**config.mk**
```make
export PLATFORM = ihp-sg13g2
export DESIGN_NAME = mips_multicycle_core
export DESIGN_NICKNAME = d
export VERILOG_FILES = /design/src/rtl/mips_multicycle_core.sv
export SDC_FILE = /design/constraint.sdc
export NUM_CORES = 1
export LEC_CHECK = 0
export ABC_AREA = 0
export BUFFER_PORTS_ARGS = -buffer_cell sg13g2_buf_2
export CAP_MARGIN = 25
export CORE_UTILIZATION = 36
export DETAILED_ROUTE_END_ITERATION = 16
export SYNTH_ARGS = -nofsm -noshare
export SYNTH_HDL_FRONTEND = slang
export SYNTH_SLANG_ARGS = --single-unit
```
**constraint.sdc**
```tcl
create_clock -name clk -period 3 [get_ports clk]
set_input_delay 0.45 -clock clk [delete_from_list [all_inputs] [get_ports clk]]
set_output_delay 0.45 -clock clk [all_outputs]
set_load 0.1 [all_outputs]
```
**src/rtl/mips_multicycle_core.sv**
```systemverilog
// Multi-cycle MIPS-subset core: IDLE/FETCH/DECODE/EXEC/WB FSM with a req/ack instruction fetch.
// Define MIPS_CORE_BEQ_EN to add beq; without it beq decodes as an unsupported opcode.
module mips_multicycle_core #(
    parameter int DATA_W   = 32,
    parameter int PC_W     = 4,
    parameter int NREGS    = 4,
    parameter int REG_BASE = 16,
    parameter int CNT_W    = 8
) (
    input  logic                    clk,
    input  logic                    rst,
    input  logic                    enable,
    output logic                    imem_req,
    output logic [PC_W-1:0]         imem_addr,
    input  logic                    imem_ack,
    input  logic [31:0]             imem_data,
    input  logic                    reg_load,
    input  logic [NREGS*DATA_W-1:0] reg_load_data,
    output logic [PC_W-1:0]         pc,
    output logic [3:0]              control,
    output logic [31:0]             instruction,
    output logic [NREGS*DATA_W-1:0] reg_flat,
    output logic [DATA_W-1:0]       write_data,
    output logic [CNT_W-1:0]        retired,
    output logic                    illegal
);

    localparam int IDX_W = $clog2(NREGS);

    localparam logic [5:0] OP_RTYPE = 6'h00;
    localparam logic [5:0] OP_J     = 6'h02;
`ifdef MIPS_CORE_BEQ_EN
    localparam logic [5:0] OP_BEQ   = 6'h04;
`endif
    localparam logic [5:0] FN_ADD   = 6'h20;
    localparam logic [5:0] FN_SUB   = 6'h22;
    localparam logic [5:0] FN_AND   = 6'h24;
    localparam logic [5:0] FN_OR    = 6'h25;

    // control word bit order: {jump, reg_write, branch, rtype}
    localparam logic [3:0] CTL_J     = 4'b1000;
    localparam logic [3:0] CTL_RTYPE = 4'b0101;
`ifdef MIPS_CORE_BEQ_EN
    localparam logic [3:0] CTL_BEQ   = 4'b0010;
`endif

    typedef enum logic [2:0] {
        S_IDLE,
        S_FETCH,
        S_DECODE,
        S_EXEC,
        S_WB
    } state_t;

    state_t state;

    logic [DATA_W-1:0] regs [NREGS];
    logic [5:0]        opcode;
    logic [5:0]        funct;
    logic [4:0]        rs_f;
    logic [4:0]        rt_f;
    logic [4:0]        rd_f;
    logic [DATA_W-1:0] rs_val;
    logic [DATA_W-1:0] rt_val;
    logic [DATA_W-1:0] alu_result;
    logic [3:0]        dec_control;
    logic              dec_illegal;
    logic [PC_W-1:0]   pc_plus4;
    logic [PC_W-1:0]   pc_target;
`ifdef MIPS_CORE_BEQ_EN
    logic              beq_taken;
`endif

    // Architectural register numbers outside the physical window read as zero
    // and swallow writes.
    function automatic logic in_range(input logic [4:0] r);
        return (32'(r) >= 32'(REG_BASE)) && (32'(r) < 32'(REG_BASE + NREGS));
    endfunction

    function automatic logic [IDX_W-1:0] reg_idx(input logic [4:0] r);
        logic [31:0] off;
        off = 32'(r) - 32'(REG_BASE);
        return off[IDX_W-1:0];
    endfunction

    assign opcode    = instruction[31:26];
    assign rs_f      = instruction[25:21];
    assign rt_f      = instruction[20:16];
    assign rd_f      = instruction[15:11];
    assign funct     = instruction[5:0];
    assign imem_addr = pc;
    assign pc_plus4  = pc + PC_W'(4);
    // Jump target and truncated branch offset share the same low instruction bits.
    assign pc_target = {instruction[PC_W-3:0], 2'b00};

    for (genvar g = 0; g < NREGS; g++) begin : g_flat
        assign reg_flat[g*DATA_W +: DATA_W] = regs[g];
    end

    always_comb begin
        // NOTE: every combinational output gets a default first so no path can infer a latch.
        rs_val = '0;
        rt_val = '0;
        if (in_range(rs_f)) rs_val = regs[reg_idx(rs_f)];
        if (in_range(rt_f)) rt_val = regs[reg_idx(rt_f)];
    end

    always_comb begin
        alu_result = '0;
        case (funct)
            FN_ADD:  alu_result = rs_val + rt_val;
            FN_SUB:  alu_result = rs_val - rt_val;
            FN_AND:  alu_result = rs_val & rt_val;
            FN_OR:   alu_result = rs_val | rt_val;
            default: alu_result = '0;
        endcase
    end

    always_comb begin
        dec_control = 4'b0000;
        dec_illegal = 1'b1;
        case (opcode)
            OP_J: begin
                dec_control = CTL_J;
                dec_illegal = 1'b0;
            end
            OP_RTYPE: begin
                if (funct == FN_ADD || funct == FN_SUB || funct == FN_AND || funct == FN_OR) begin
                    dec_control = CTL_RTYPE;
                    dec_illegal = 1'b0;
                end
            end
`ifdef MIPS_CORE_BEQ_EN
            OP_BEQ: begin
                dec_control = CTL_BEQ;
                dec_illegal = 1'b0;
            end
`endif
            default: begin
                dec_control = 4'b0000;
                dec_illegal = 1'b1;
            end
        endcase
    end

    // NOTE: all state and registered outputs update with <= so every branch sees pre-edge values.
    always_ff @(posedge clk) begin
        if (!rst) begin
            state       <= S_IDLE;
            pc          <= '0;
            control     <= '0;
            instruction <= '0;
            write_data  <= '0;
            retired     <= '0;
            illegal     <= 1'b0;
            imem_req    <= 1'b0;
            // NOTE: the register file is cleared on reset, so it must stay in flops, not a RAM macro.
            for (int i = 0; i < NREGS; i++) regs[i] <= '0;
`ifdef MIPS_CORE_BEQ_EN
            beq_taken   <= 1'b0;
`endif
        end else begin
            case (state)
                S_IDLE: begin
                    if (reg_load) begin
                        for (int i = 0; i < NREGS; i++) regs[i] <= reg_load_data[i*DATA_W +: DATA_W];
                    end
                    if (enable) begin
                        state    <= S_FETCH;
                        imem_req <= 1'b1;
                    end
                end
                S_FETCH: begin
                    if (imem_ack) begin
                        instruction <= imem_data;
                        imem_req    <= 1'b0;
                        state       <= S_DECODE;
                    end
                end
                S_DECODE: begin
                    control <= dec_control;
                    if (dec_illegal) illegal <= 1'b1;
                    state <= S_EXEC;
                end
                S_EXEC: begin
                    if (control[0]) write_data <= alu_result;
`ifdef MIPS_CORE_BEQ_EN
                    beq_taken <= (rs_val == rt_val);
`endif
                    state <= S_WB;
                end
                S_WB: begin
                    if (control[2] && in_range(rd_f)) regs[reg_idx(rd_f)] <= write_data;
                    retired <= retired + CNT_W'(1);
                    if (control[3]) begin
                        pc <= pc_target;
`ifdef MIPS_CORE_BEQ_EN
                    end else if (control[1] && beq_taken) begin
                        pc <= pc_plus4 + pc_target;
`endif
                    end else begin
                        pc <= pc_plus4;
                    end
                    // Fetch of the next instruction starts only once this one has retired.
                    if (enable) begin
                        state    <= S_FETCH;
                        imem_req <= 1'b1;
                    end else begin
                        state <= S_IDLE;
                    end
                end
                default: begin
                    state    <= S_IDLE;
                    imem_req <= 1'b0;
                end
            endcase
        end
    end

endmodule

```
**ihp-sg13g2_excerpts/config.mk**
```make
# Excerpt of ihp-sg13g2/config.mk
# The design's config.mk overrides what is set with ?=.
export DONT_USE_CELLS += \
sg13g2_lgcp_1 \
sg13g2_sighold \
sg13g2_slgcp_1 \
sg13g2_dfrbp_2
export IO_PLACER_V ?= Metal2
export IO_PLACER_H ?= Metal3
export CORE_MARGIN ?= 17.5
export PLACE_DENSITY ?= 0.65
export MIN_ROUTING_LAYER    ?= Metal2
export MAX_ROUTING_LAYER    ?= Metal5
```
**ihp-sg13g2_excerpts/tech.lef**
```lef
# Excerpt of ihp-sg13g2/lef/sg13g2_tech.lef
LAYER Metal1
  TYPE ROUTING ;
  DIRECTION HORIZONTAL ;
  PITCH 0.42 ;
  WIDTH 0.16 ;
END Metal1
LAYER Metal2
  TYPE ROUTING ;
  DIRECTION VERTICAL ;
  PITCH 0.48 ;
  WIDTH 0.20 ;
END Metal2
LAYER Metal3
  TYPE ROUTING ;
  DIRECTION HORIZONTAL ;
  PITCH 0.42 ;
  WIDTH 0.20 ;
END Metal3
LAYER Metal4
  TYPE ROUTING ;
  DIRECTION VERTICAL ;
  PITCH 0.48 ;
  WIDTH 0.20 ;
END Metal4
LAYER Metal5
  TYPE ROUTING ;
  DIRECTION HORIZONTAL ;
  PITCH 0.42 ;
  WIDTH 0.20 ;
END Metal5
# Excerpt of ihp-sg13g2/lef/sg13g2_stdcell.lef
SITE CoreSite
  CLASS CORE ;
  SIZE 0.48 BY 3.78 ;
END CoreSite
```
**ihp-sg13g2_excerpts/setRC.tcl**
```tcl
# Excerpt of ihp-sg13g2/setRC.tcl
# Resistance in kohm and capacitance in pF, per um of wire. Final timing uses extracted values instead.
set_layer_rc -layer Metal2 -resistance 2.53519E-03 -capacitance 1.69121E-04
set_layer_rc -layer Metal3 -resistance 1.54329E-03 -capacitance 1.82832E-04
set_layer_rc -layer Metal4 -resistance 6.31424E-04 -capacitance 1.66454E-04
set_layer_rc -layer Metal5 -resistance 6.84051E-04 -capacitance 8.57431E-05
set_wire_rc -signal -resistance 2.07259E-03 -capacitance 1.73072E-04
set_wire_rc -clock -resistance 2.48603E-03 -capacitance 1.44812E-04
```
**ihp-sg13g2_excerpts/cells.lib**
```liberty
/* Excerpt of the cell library that the flow read, with its values unchanged. It holds, for a
   selection of cell families, the type with the most instances after synthesis of the first run.
   Some cells of the worst setup path after layout of the first run are included. Delay tables are
   given for some arcs of that path, cut to the rows and columns near its slews and loads. Where
   several tables fit an arc's edges, the slowest sets its delay; tables that set no delay on this
   path are left out. Further tables are examples, with their first few index points only.
   Everything else is left out. */
/* ihp-sg13g2/lib/sg13g2_stdcell_typ_1p20V_25C.lib */
library (sg13g2_stdcell_typ_1p20V_25C) {
  delay_model : table_lookup;
  capacitive_load_unit (1,pf);
  leakage_power_unit : "1pW";
  time_unit : "1ns";
  voltage_unit : "1V";
  nom_temperature : 25;
  nom_voltage : 1.2;
  operating_conditions (sg13g2_stdcell_typ_1p20V_25C) {
    process : 1;
    temperature : 25;
    voltage : 1.2;
  }
  power_lut_template (POWER_7x7ds1) {
    variable_1 : input_transition_time;
    variable_2 : total_output_net_capacitance;
  }
  lu_table_template (TIMING_DELAY_7x7ds1) {
    variable_1 : input_net_transition;
    variable_2 : total_output_net_capacitance;
  }
  power_lut_template (passive_POWER_7x1ds1) {
    variable_1 : input_transition_time;
  }
  cell (sg13g2_a22oi_1) {
    area : 10.8486;
    cell_leakage_power : 138.865;
    pin (Y) {
      direction : "output";
      function : "!((A1*A2)+(B1*B2))";
    }
    pin (A1) {
      direction : "input";
      capacitance : 0.00310361;
    }
    pin (A2) {
      direction : "input";
      capacitance : 0.00309569;
    }
    pin (B1) {
      direction : "input";
      capacitance : 0.00303787;
    }
    pin (B2) {
      direction : "input";
      capacitance : 0.00301539;
    }
  }
  cell (sg13g2_buf_1) {
    area : 7.2576;
    cell_leakage_power : 110.317;
    pin (X) {
      direction : "output";
      function : "A";
    }
    pin (A) {
      direction : "input";
      capacitance : 0.00226339;
    }
  }
  cell (sg13g2_buf_2) {
    area : 9.072;
    pin (X) {
      direction : "output";
      function : "A";
      timing () {
        related_pin : "A";
        timing_sense : positive_unate;
        timing_type : combinational;
        cell_fall (TIMING_DELAY_7x7ds1) {
          index_1 ("0.0186, 0.0966");
          index_2 ("0.001, 0.0468, 0.078");
          values ( \
            "0.0610477, 0.122568, 0.157706", \
            "0.0973287, 0.160149, 0.195372" \
          );
        }
      }
    }
    pin (A) {
      direction : "input";
      capacitance : 0.00261926;
    }
  }
  cell (sg13g2_dfrbpq_1) {
    area : 48.9888;
    cell_leakage_power : 510.516;
    pin (Q) {
      direction : "output";
      function : "IQ";
    }
    pin (CLK) {
      direction : "input";
      capacitance : 0.00276968;
      internal_power () {
        rise_power (passive_POWER_7x1ds1) {
          index_1 ("0.0186, 0.0966, 0.174");
          values ( \
            "0.0110468, 0.0106605, 0.0106869" \
          );
        }
      }
    }
    pin (D) {
      direction : "input";
      capacitance : 0.00141962;
    }
    pin (RESET_B) {
      direction : "input";
      capacitance : 0.00508666;
    }
    ff (IQ,IQN) {
      clear : "RESET_B'";
      clocked_on : "CLK";
      next_state : "D";
    }
  }
  cell (sg13g2_mux4_1) {
    area : 38.1024;
    pin (X) {
      direction : "output";
      function : "(A0*(!S0*!S1))+(A1*(S0*!S1))+(A2*(!S0*S1))+(A3*(S0*S1))";
      timing () {
        related_pin : "S0";
        timing_sense : negative_unate;
        timing_type : combinational;
        when : "(A2 * !A3 * S1)";
        cell_fall (TIMING_DELAY_7x7ds1) {
          index_1 ("0.0186, 0.0966");
          index_2 ("0.001, 0.0234, 0.039");
          values ( \
            "0.194835, 0.275779, 0.316005", \
            "0.234428, 0.315231, 0.355565" \
          );
        }
      }
    }
    pin (A0) {
      direction : "input";
      capacitance : 0.0027824;
    }
    pin (A1) {
      direction : "input";
      capacitance : 0.00275974;
    }
    pin (A2) {
      direction : "input";
      capacitance : 0.00278105;
    }
    pin (A3) {
      direction : "input";
      capacitance : 0.00284281;
    }
    pin (S0) {
      direction : "input";
      capacitance : 0.00824878;
    }
    pin (S1) {
      direction : "input";
      capacitance : 0.00501805;
    }
  }
  cell (sg13g2_nand2_1) {
    area : 7.2576;
    cell_leakage_power : 81.2456;
    pin (Y) {
      direction : "output";
      function : "!(A*B)";
      internal_power () {
        related_pin : "B";
        rise_power (POWER_7x7ds1) {
          index_1 ("0.0186, 0.0966, 0.174");
          index_2 ("0.001, 0.0234, 0.039");
          values ( \
            "0.00191815, 0.00206323, 0.00203896", \
            "0.00176814, 0.00192937, 0.00193448", \
            "0.00188254, 0.00186873, 0.00190522" \
          );
        }
      }
    }
    pin (A) {
      direction : "input";
      capacitance : 0.00288593;
    }
    pin (B) {
      direction : "input";
      capacitance : 0.00297812;
    }
  }
  cell (sg13g2_nor3_1) {
    area : 9.072;
    pin (Y) {
      direction : "output";
      function : "!(A+B+C)";
      timing () {
        related_pin : "B";
        timing_sense : negative_unate;
        timing_type : combinational;
        cell_fall (TIMING_DELAY_7x7ds1) {
          index_1 ("0.174, 0.3294");
          index_2 ("0.001, 0.0234, 0.039");
          values ( \
            "0.071386, 0.158705, 0.200644", \
            "0.0924749, 0.211859, 0.265388" \
          );
        }
      }
    }
    pin (A) {
      direction : "input";
      capacitance : 0.00301098;
    }
    pin (B) {
      direction : "input";
      capacitance : 0.00302226;
    }
    pin (C) {
      direction : "input";
      capacitance : 0.00289876;
    }
  }
  cell (sg13g2_xnor2_1) {
    area : 14.5152;
    pin (Y) {
      direction : "output";
      function : "!(A^B)";
      timing () {
        related_pin : "A";
        timing_sense : positive_unate;
        timing_type : combinational;
        when : "B";
        cell_fall (TIMING_DELAY_7x7ds1) {
          index_1 ("0.0186, 0.0966, 0.174");
          index_2 ("0.001, 0.0234, 0.039");
          values ( \
            "0.071193, 0.16795, 0.232227", \
            "0.106734, 0.203694, 0.26812", \
            "0.130174, 0.227612, 0.291968" \
          );
        }
      }
    }
    pin (A) {
      direction : "input";
      capacitance : 0.00562179;
    }
    pin (B) {
      direction : "input";
      capacitance : 0.00508831;
    }
  }
}
```
# Cells and area after synthesis of the first run, for the excerpt's cell types
synth_cell_usage:
  columns: ["lib_cell", "count", "area_um2"]
  rows:
  - ["nand2_1", 391, 2837.7]
  - ["dfrbpq_1", 213, 10434.6]
  - ["buf_1", 190, 1378.9]
  - ["a22oi_1", 161, 1746.6]
  - ["mux4_1", 66, 2514.8]
  - ["xnor2_1", 55, 798.3]
  - ["nor3_1", 40, 362.9]
  - ["buf_2", 31, 281.2]
  - ["types not in the excerpt (31)", 683, 6853.0]
  - ["total", 1830, 27208.1]

# Slew, load and delay along the final worst setup path of the first run
# Extracted parasitics: loads include the wires, and delays are computed at the effective capacitance, not at the whole load.
layout_launch:
  kind: "register to register"
  launch_clock_arrival_ns: 0.3130
layout_arcs:
  columns: ["lib_cell", "arc", "edges", "input_wire_delay_ns", "input_slew_ns", "output_load_pF", "arc_delay_ns", "out_arrival_ns"]
  rows:
  - ["dfrbpq_1", "CLK to Q", "rise to rise", 0.0000, 0.0305, 0.0090, 0.1854, 0.4985]
  - ["buf_8", "A to X", "rise to rise", 0.0000, 0.0463, 0.0599, 0.0923, 0.5908]
  - ["mux4_1", "S0 to X", "rise to fall", 0.0006, 0.0424, 0.0109, 0.2427, 0.8340]
  - ["nor4_2", "B to Y", "fall to rise", 0.0001, 0.0614, 0.0035, 0.1354, 0.9695]
  - ["buf_2", "A to X", "rise to rise", 0.0000, 0.0954, 0.0199, 0.1221, 1.0916]
  - ["nand4_1", "A to Y", "rise to fall", 0.0006, 0.0525, 0.0048, 0.0990, 1.1911]
  - ["buf_4", "A to X", "fall to fall", 0.0000, 0.0941, 0.0456, 0.1289, 1.3201]
  - ["buf_2", "A to X", "fall to fall", 0.0024, 0.0503, 0.0085, 0.0860, 1.4084]
  - ["o21ai_1", "A2 to Y", "fall to rise", 0.0000, 0.0269, 0.0069, 0.1032, 1.5117]
  - ["mux2_1", "S to X", "rise to fall", 0.0001, 0.1011, 0.0142, 0.2120, 1.7237]
  - ["xnor2_1", "A to Y", "fall to fall", 0.0001, 0.0672, 0.0077, 0.1222, 1.8460]
  - ["buf_1", "A to X", "fall to fall", 0.0000, 0.0782, 0.0082, 0.0957, 1.9418]
  - ["[6 not listed]", null, null, null, null, null, null, null]
  - ["buf_2", "A to X", "fall to fall", 0.0000, 0.0217, 0.0080, 0.0718, 2.4062]
  - ["buf_1", "A to X", "fall to fall", 0.0001, 0.0252, 0.0043, 0.0637, 2.4700]
  - ["buf_1", "A to X", "fall to fall", 0.0000, 0.0234, 0.0067, 0.0687, 2.5388]
  - ["buf_1", "A to X", "fall to fall", 0.0001, 0.0300, 0.0080, 0.0749, 2.6137]
  - ["buf_1", "A to X", "fall to fall", 0.0001, 0.0341, 0.0080, 0.0766, 2.6904]
  - ["buf_1", "A to X", "fall to fall", 0.0002, 0.0342, 0.0064, 0.0727, 2.7633]
  - ["buf_1", "A to X", "fall to fall", 0.0001, 0.0296, 0.0059, 0.0694, 2.8328]
  - ["buf_1", "A to X", "fall to fall", 0.0001, 0.0279, 0.0038, 0.0635, 2.8964]
  - ["buf_1", "A to X", "fall to fall", 0.0000, 0.0221, 0.0073, 0.0696, 2.9660]
  - ["xnor2_1", "B to Y", "fall to fall", 0.0001, 0.0316, 0.0093, 0.1112, 3.0773]
  - ["a221oi_1", "B2 to Y", "fall to rise", 0.0002, 0.0725, 0.0065, 0.1767, 3.2542]
  - ["nor3_1", "B to Y", "rise to fall", 0.0001, 0.1827, 0.0026, 0.0788, 3.3332]
layout_capture:
  t_arrival_ns: 3.3332
  required_ns: 3.1855
  setup_slack_ns: -0.1477

==> results.md, run 1 <==
* Fraction of the mapped netlist area in simple logic gates at between 20 and 25%
* Initial antenna violation count at 0
* Worst setup SP type: flip-flop
* DR pass1 iterations at 5
* Final Hold Viols at 0
* # rows at a little over 70
* Placer Congestion at 0.593
* CTS tree: built
* Largest area contributor in the netlist: dfrbpq_1
* Boundary Pins at ~380
* Clk_skew at about 0.01 ns
* Wirelength per Cell at 34.6 µm
* Ant diodes at 0
* RSZ-0062 raised after global routing: true
* Vias at roughly 16,000
* Clock transition at the registers of the reported paths at 0.03 ns
* Failing checks: negative setup slack
* Synth top cells by count: nand2_1 (391), dfrbpq_1 (213), buf_1 (190)
* Via-to-Cell Ratio at approximately 6.3
* Die Height at between 300 and 400 µm
* Vias in the first global route at about 16,000
* Crit path largest cell delay at about 0.24 ns
* DRT iter0 DRCs at ~1,300
* Register area share after synthesis at roughly two fifths
* Pwr dens at between 200 and 250 mW/mm²
* Yosys Warn Count at 1
* Inserted Clock Buffers at 32
* Crit path top cell by count: buf_1
* Routed WL at a little under 90,000 µm
* Clock buffer depth at 3
* Fin crit share at 105%
* Largest family of logic cells by synthesized area: simple AND/OR/NAND/NOR gates
* Starting Density at between 30% and 40%
* Layout cell share with drive strength beyond 1 at roughly a fifth
* Worst IR Drop VDD at 13.8 mV
* Post-synthesis cell count at between 1,500 and 2,000
* Static leakage at 2680 nW
* Post-route insts no fill at between 2,000 and 3,000
* # nets final at around 2,700
* Total Die Area at 0.0961 mm²
* Core area at 0.0747 mm²
* DPL Wire Length at 73,900 µm
* Synth top area share at a little under two fifths
* Measured slew at the worst slew-check pin at 0.536 ns
* Tap cells at 0
* Outcome: finished, violations left
* Mux cell area share after synthesis at under 10%
* Critical setup path kind: flip-flop to flip-flop
* # clock sinks at 213
* Die width at roughly 310 µm
* Ys flop type: dfrbpq_1
* Min-delay worst type: flip-flop to flip-flop
* H-Tree Depth at 2
* Synthesis-to-layout area growth at 27.0%
* Avg Cell Area, Syn at about 15 µm²
* Worst-path maximum fanout at 6
* Cell area after synthesis at approximately 0.027 mm²
* Total track usage at a little under an eighth
* IO buf count at 373
* Max-cap check violation count at 0
* Placed Cells at 2,500
* Unique masters post-synth at 39
* First-pass GRT wire length at between 100,000 and 150,000 µm
* Root Buffer: buf_8
* Final worst slack at -0.148 ns
* Final TNS setup at -1.01 ns
* R2R cell count at 29
* Worst R2R Setup Slack at -0.15 ns
* Most common cell in the netlist: nand2_1
* Hold depth at 2
* CTS Hold Bufs at 0
* Antenna Nets Post-Route at 0
* Required time worst endpoint at 3.19 ns
* Crit end category: flip-flop
* Finish-stage setup viols at 14
* Post-synthesis compound-gate area fraction at between 15 and 20%
* CP arrival at between 3 and 4 ns
* FMAX at approximately 320 MHz
* Yosys reg bits at about 210
* Worst-Skew Late Latency at between 0.3 and 0.4 ns
* Top cells by area, synth: dfrbpq_1 (38%), nand2_1 (10%), mux4_1 (9.2%)
* Slew Viols, Final at 0
* # DRC at 0
* GRT overflow at 0
* Largest net degree at the start of global routing at 9
* Xor/xnor share of the synthesized area at 4.53%
* Max-fanout violation count at 0
* Final worst path period need at approximately 3.1 ns
* Worst rel slew slack at about four fifths
* Worst path slowest cell: mux4_1
worst paths after layout:
check                  from        endpoint
hold / removal      illegal         illegal
setup / recovery  flip-flop  write_data[14]
setup reg to reg  flip-flop  write_data[14]
hold reg to reg     illegal         illegal
cells in the final DEF, fill, tap and decap left out, types with 9 or more instances in the layout:
cell type    n
a21o_1      30
a21oi_1    101
a21oi_2     12
a221oi_1    27
a22oi_1    161
and2_1      35
buf_1      328
buf_16      28
buf_2      403
buf_8       12
dfrbpq_1   187
dfrbpq_2    26
inv_1       37
mux2_1       9
mux4_1      66
nand2_1    388
nand2b_1    20
nand3_1     33
nand4_1      9
nor2_1     100
nor2b_1     13
nor3_1      39
o21ai_1    130
or2_1       16
or3_1       11
tiehi      213
xnor2_1     55
xor2_1      30
flip-flops by register name, indices dropped and copies added, names as in the netlist, 2 cells and up, named ones only:
| register | cells |
|---|---|
| imem_addr | 2 |
| retired | 8 |
| control | 2 |
| state | 3 |
| regs | 128 |
| instruction | 32 |
| write_data | 32 |
power breakdown:
| part | internal, mW | switching, mW |
|---|---|---|
| combinational | 0.716 | 1.34 |
| sequential | 4.07 | 0.136 |
| clock | 1.49 | 0.873 |
critical path, delay by kind of cell (launching register included):
family | cells | cell delay (ns)
buffers and inverters | 20 | 1.53
multiplexers | 2 | 0.45
AND/OR/NAND/NOR | 3 | 0.32
AO/OA/AOI/OAI | 2 | 0.28
XOR/XNOR | 2 | 0.23
flip-flops | 1 | 0.19
through the flow:
stage / hold WS [ns] / setup WS, ns / instance area (µm²) / util (%) / power (mW)
2_1_floorplan: 0.322 / 0.0182 / 28800 / - / 5.65
3_3_place_gp: 0.296 / -0.0458 / 32600 / 43.7 / 6.16
3_5_place_dp: 0.279 / -0.122 / 32600 / 43.7 / 6.19
4_1_cts: 0.288 / -0.0362 / 34300 / 45.9 / 8.58
5_1_grt: 0.283 / -0.285 / 34600 / 46.3 / 8.89
6_report: 0.299 / -0.148 / 34600 / 46.3 / 8.63
logic make-up after synthesis:
group                     after synthesis
DFF                                   213
xor gates and xnor gates               85
other                                   2
AOI/OAI and AO/OA                     461
muxes                                  75
and+or+nand+nor                       714
buffers and inverters                 280
layer usage:
metal | track usage [%] | routed length [µm]
Metal5 | 0 | 111
Metal3 | 18.5 | 39300
Metal4 | 1.02 | 6730
Metal2 | 28.3 | 43300
area by class of cell:
cell class / count / area (µm²)
tie: 218 / 1580
timing repair buffer: 745 / 6290
sequential: 213 / 10500
clock buffer: 34 / 1410
inverter: 38 / 209
multi-input combinational: 1335 / 14600
fill: 4555 / 40200
repair_timing:
item                                    in CTS  in global routing
setup buffers                               32                 20
pin swaps                                   18                 46
endpoints found under the setup margin      11                 18
endpoints found under the hold margin        0                  0
gates resized for setup                     10                 26
Note: power is estimated with default switching activity, not from simulation.
==> run 2, diff against run 1 <==
CORE_UTILIZATION = 30   (was 36)
clock period = 3.7 ns   (was 3 ns; I/O delays follow)
==> results.md, run 2 (synthesis gave the netlist of run 1 again) <==
* Worst-path maximum fanout at 8 (+2)
* # clock sinks at 213 (unchanged)
* Min-delay worst type: flip-flop to flip-flop
* Reg with most FFs: regs
* Max-cap check violation count at 0 (unchanged)
* Placer Congestion at 0.608 (+2.5%)
* Routed length on Metal4 at 4910 µm (-27%)
* Vias at 15,400 (-5.9%)
* Worst rel slew slack at 64.3% (-14 points)
* RSZ-0062 raised after global routing: false
* Tap cells at 0 (unchanged)
* R2R cell count at 19 (-34%)
* Outcome: finished clean
* Total Die Area at 0.113 mm² (+18%)
* Required time worst endpoint at 3.84 ns (+0.65 ns)
* Via-to-Cell Ratio at 6.41 (+1.3%)
* Measured slew at the worst slew-check pin at 0.896 ns (+0.360 ns)
* Worst-Skew Late Latency at 0.27 ns (-0.05 ns)
* DPL Wire Length at 69,100 µm (-6.4%)
* Pwr Total at 6.97 mW (-19%)
* # nets final at 2,562 (-6.8%)
* Boundary Pins at 379 (unchanged)
* Max-fanout violation count at 0 (unchanged)
* Worst setup SP type: flip-flop
* Die width at 336 µm (+8.5%)
* DR pass1 iterations at 4 (-1)
* Static leakage at 3700 nW (+38%)
* Core area at 0.0897 mm² (+20%)
* Fin crit share at 94.5% (-10 points)
* Die Height at 336 µm (+8.5%)
* IO buf count at 373 (unchanged)
* H-Tree Depth at 2 (unchanged)
* Crit end category: flip-flop
* Ant diodes at 0 (unchanged)
* Antenna Nets Post-Route at 0 (unchanged)
* Largest register FFs at 128 (unchanged)
* Worst IR Drop VDD at 3.92 mV (-72%)
* Critical setup path kind: flip-flop to flip-flop
* Clk_skew at 0.0131 ns (+0.00290 ns)
* Largest registers: regs: 128 flops, instruction: 32 flops, write_data: 32 flops
* GRT overflow at 0 (unchanged)
* Starting Density at 30.3% (-6.1 points)
* DRT iter0 DRCs at 1,086 (-15%)
* Routed WL at 84,700 µm (-5.3%)
* CP arrival at 3.63 ns (+0.30 ns)
* Slew Viols, Final at 0 (unchanged)
* Hold depth at 2 (unchanged)
* Total track usage at 9.41% (-2.3 points)
* Clock transition at the registers of the reported paths at 0.02 ns (about the same)
* Largest net degree at the start of global routing at 9 (unchanged)
* Inserted Clock Buffers at 32 (unchanged)
* Wirelength per Cell at 35.3 µm (+2.0%)
* FMAX at 286 MHz (-9.9%)
* Layout cell share with drive strength beyond 1 at 18.5% (-1.3 points)
* Finish-stage setup viols at 0 (-14)
* Final TNS setup at 0 ns (+1.01 ns)
* Metal3 wire length at 38,300 µm (-2.8%)
* Synthesis-to-layout area growth at 21.4%
* Root Buffer: buf_16
* Initial antenna violation count at 0 (unchanged)
* Commonest non-fill, non-tap cells in the layout: nand2_1 (391), buf_2 (386), tiehi (213)
* Final worst path period need at 3.49 ns (+0.347 ns)
* CTS tree: built
* CTS Hold Bufs at 0 (unchanged)
* Wl on Metal2 at 41,500 µm (-4.1%)
* Vias in the first global route at 15,000 (-6.7%)
* Clock buffer depth at 3 (unchanged)
* Final Hold Viols at 0 (unchanged)
* # rows at 79 (+9.7%)
* # DRC at 0 (unchanged)
* Commonest non-fill, non-tap cell in the layout: nand2_1
* Pwr dens at 211 mW/mm² (-15%)
* First-pass GRT wire length at 120,000 µm (-5.8%)
run 2: final cells by class:
| class | count | area [µm²] |
|---|---|---|
| Fill cell | 5786 | 56700 |
| Sequential cell | 213 | 10400 |
| Clock inverter | 2 | 12.7 |
| Multi-Input combinational cell | 1335 | 14500 |
| Clock buffer | 33 | 1500 |
| Inverter | 38 | 209 |
| Timing Repair Buffer | 559 | 4770 |
| Tie cell | 218 | 1580 |
run 2: where the power goes:
| group | internal (mW) | total (mW) | switching [mW] |
|---|---|---|---|
| clock network | 1.30 | 2.04 | 0.736 |
| logic | 0.486 | 1.51 | 1.03 |
| registers | 3.30 | 3.42 | 0.125 |
| total | 5.08 | 6.97 | 1.89 |
run 2: worst paths after layout:
path / startpoint / to / slack (ns)
max reg2reg: flip-flop / write_data[24] / 0.21
min: illegal / illegal / 0.30
min reg2reg: illegal / illegal / 0.30
max: flip-flop / write_data[24] / 0.21
run 2: through the flow:
step | instance area (µm²) | instances | utilization [%] | hold slack [ns] | worst slack, ns
3_3_place_gp | 31300 | 2338 | 34.9 | 0.297 | 0.138
3_5_place_dp | 31300 | 2338 | 34.9 | 0.300 | 0.0389
6_report | 33000 | 2398 | 36.8 | 0.304 | 0.205
2_1_floorplan | 28800 | 2046 | - | 0.322 | 0.545
4_1_cts | 32800 | 2373 | 36.6 | 0.307 | 0.00868
5_1_grt | 33000 | 2398 | 36.8 | 0.327 | 0.00638
run 2: what timing repair did:
action,4_1_cts,5_1_grt
setup endpoints to repair,0,12
setup buffers,0,25
resized for setup,0,6
run 2: critical path: stages (launching register included):
cell	delay, ns
dfrbpq_2	0.25
buf_2	0.18
buf_4	0.19
buf_2	0.18
mux4_1	0.23
buf_1	0.11
nand3_1	0.26
xnor2_1	0.20
nor2b_1	0.14
nand3_1	0.12
a221oi_1	0.20
and3_2	0.20
nand2_1	0.08
or4_1	0.23
a21oi_2	0.12
o21ai_1	0.14
a221oi_1	0.22
a21o_1	0.16
nand3_1	0.10
a21oi_2	0.07
run 2: metal layers:
metal | GRT usage, % | up-vias | part of all wire (%)
Metal1 | - | 7513 | -
Metal3 | 15.4 | 644 | 45
Metal2 | 22.3 | 7212 | 49
Metal4 | 0.565 | 8 | 5.8
Metal5 | 0 | - | 0.057
==> run 3, diff against run 2 <==
CORE_UTILIZATION = 25   (was 30)
clock period = 4.07 ns   (was 3.7 ns; I/O delays follow)
==> results.md, run 3 (synthesis gave the netlist of run 1 again) <==
* Die width at 365 µm (+8.6%)
* Die Height at 365 µm (+8.6%)
* Antenna Nets Post-Route at 0 (unchanged)
* Outcome: finished clean
* Total track usage at 8.39% (-1.0 points)
* Pwr Total at 6.31 mW (-9.6%)
* GRT overflow at 0 (unchanged)
* Largest net degree at the start of global routing at 9 (unchanged)
* H-Tree Depth at 2 (unchanged)
* Via-to-Cell Ratio at 6.34 (-1.2%)
* Finish-stage setup viols at 0 (unchanged)
* RSZ-0062 raised after global routing: false
* CTS tree: built
* First-pass GRT wire length at 124,000 µm (+2.9%)
* Clk_skew at 0.00920 ns (-0.00390 ns)
* Inserted Clock Buffers at 32 (unchanged)
* Vias in the first global route at 15,000 (+0.080%)
* Ant diodes at 0 (unchanged)
* Pwr dens at 193 mW/mm² (-8.8%)
* Static leakage at 4780 nW (+29%)
* Worst path bufs/invs at 2 (-2)
* Wirelength per Cell at 37.5 µm (+6.2%)
* Clock transition at the registers of the reported paths at 0.03 ns (about the same)
* Core area at 0.107 mm² (+19%)
* # nets final at 2,530 (-1.2%)
* Post-route insts no fill at 2,366 (-1.3%)
* Reg with most FFs: regs
* Layout cell share with drive strength beyond 1 at 18.3% (-0.17 points)
* Clock buffer depth at 3 (unchanged)
* Worst-path maximum fanout at 8 (unchanged)
* Initial antenna violation count at 1 (+1)
* CP arrival at 3.87 ns (+0.24 ns)
* Synthesis-to-layout area growth at 20.4%
* FMAX at 268 MHz (-6.5%)
* Worst-Skew Late Latency at 0.26 ns (about the same)
* DPL Wire Length at 74,600 µm (+7.9%)
* Worst rel slew slack at 72.1% (+7.8 points)
* Critical setup path kind: flip-flop to flip-flop
* # rows at 86 (+8.9%)
* Largest register FFs at 128 (unchanged)
* Tap cells at 0 (unchanged)
* Commonest non-fill, non-tap cells in the layout: nand2_1 (391), buf_2 (381), dfrbpq_1 (213), tiehi (213), a22oi_1 (161)
* Measured slew at the worst slew-check pin at 0.700 ns (-0.196 ns)
* # clock sinks at 213 (unchanged)
* Worst path slowest cell: mux4_1
* DRT iter0 DRCs at 905 (-17%)
* Crit path largest cell delay at 0.39 ns (+0.13 ns)
* Max-cap check violation count at 0 (unchanged)
* Commonest non-fill, non-tap cell in the layout: nand2_1
* Design area at 0.0328 mm² (-0.81%)
* Worst IR Drop VDD at 8.19 mV (+110%)
* Placed Cells at 2,325 (-0.56%)
* Final TNS setup at 0 ns (unchanged)
* Routed WL at 88,700 µm (+4.8%)
* # DRC at 0 (unchanged)
* Min-delay worst type: flip-flop to flip-flop
* Max-fanout violation count at 0 (unchanged)
* CTS Hold Bufs at 0 (unchanged)
* Starting Density at 25.4% (-4.9 points)
* Slew Viols, Final at 0 (unchanged)
* Fin crit share at 91.8% (-2.7 points)
* Worst setup SP type: flip-flop
* Crit path cell chain: mux4_1 > nor4_2 > nand4_1 > buf_1 > buf_1 > o21ai_1 > mux2_1 > xnor2_1 > a221oi_1 > and3_2 > nand2_1 > or4_1 > a21oi_2 > o21ai_1 > a221oi_1 > a21o_1 > nand3_1 > a21oi_2
* DR pass1 iterations at 5 (+1)
* Fin util at 30.6% (-6.2 points)
* Root Buffer: buf_16
* Final worst path period need at 3.74 ns (+0.241 ns)
* Required time worst endpoint at 4.21 ns (+0.37 ns)
* Placed Area at 0.0312 mm² (-0.35%)
* Largest registers: regs: 128 flops, instruction: 32 flops, write_data: 32 flops
* Final Hold Viols at 0 (unchanged)
* Placer Congestion at 0.629 (+3.6%)
* Total Die Area at 0.133 mm² (+18%)
* Vias at 15,000 (-2.5%)
* Boundary Pins at 379 (unchanged)
* Crit end category: flip-flop
* IO buf count at 373 (unchanged)
* CP top delay family: simple AND/OR/NAND/NOR gates
==> run 3: per-layer routing <==
layer	wire [µm]	part of all wire, %	global-route usage (%)	up-vias
Metal1	-	-	-	7428
Metal3	45200	51	15.6	446
Metal2	40500	46	18.0	7107
Metal5	105	0.12	0	-
Metal4	2930	3.3	0.0221	16
==> run 3: timing repair <==
action                                  in CTS  in global routing
setup buffers                                0                  6
gates resized for setup                      0                  2
endpoints found under the setup margin       0                  4
==> run 3: worst paths after layout <==
check               from        endpoint  slack, ns  cells past startpoint
min          regs[1][29]     regs[1][29]       0.31                      2
max reg2reg    flip-flop  write_data[24]       0.33                     18
max            flip-flop  write_data[24]       0.33                     18
min reg2reg  regs[1][29]     regs[1][29]       0.31                      2
==> run 3: worst reg2reg max path, stage by stage (launching register included) <==
cell      delay [ns]
dfrbpq_1        0.36
mux4_1          0.39
nor4_2          0.31
nand4_1         0.23
buf_1           0.19
buf_1           0.17
o21ai_1         0.13
mux2_1          0.22
xnor2_1         0.13
a221oi_1        0.15
and3_2          0.20
nand2_1         0.08
or4_1           0.25
a21oi_2         0.13
o21ai_1         0.13
a221oi_1        0.21
a21o_1          0.16
nand3_1         0.11
a21oi_2         0.07
==> run 3: through the flow <==
| stage | hold WS, ns | worst slack (ns) |
|---|---|---|
| finish | 0.308 | 0.334 |
| floorplan | 0.322 | 0.915 |
| global placement | 0.278 | 0.123 |
| detailed placement | 0.300 | 0.0377 |
| global route | 0.327 | 0.00770 |
| CTS | 0.307 | 0.0246 |
==> run 3: area by class of cell <==
class / instances / area [µm²]
tie: 218 / 1580
clock inverter: 2 / 12.7
sequential: 213 / 10400
fill: 7213 / 74300
multi-input combinational: 1335 / 14500
inverter: 38 / 209
clock buffer: 33 / 1500
timing repair buffer: 527 / 4520
==> run 3: where the power goes <==
group / internal, mW / switching [mW] / total, mW
registers: 3.00 / 0.112 / 3.11
logic: 0.430 / 0.924 / 1.35
clock network: 1.18 / 0.658 / 1.84
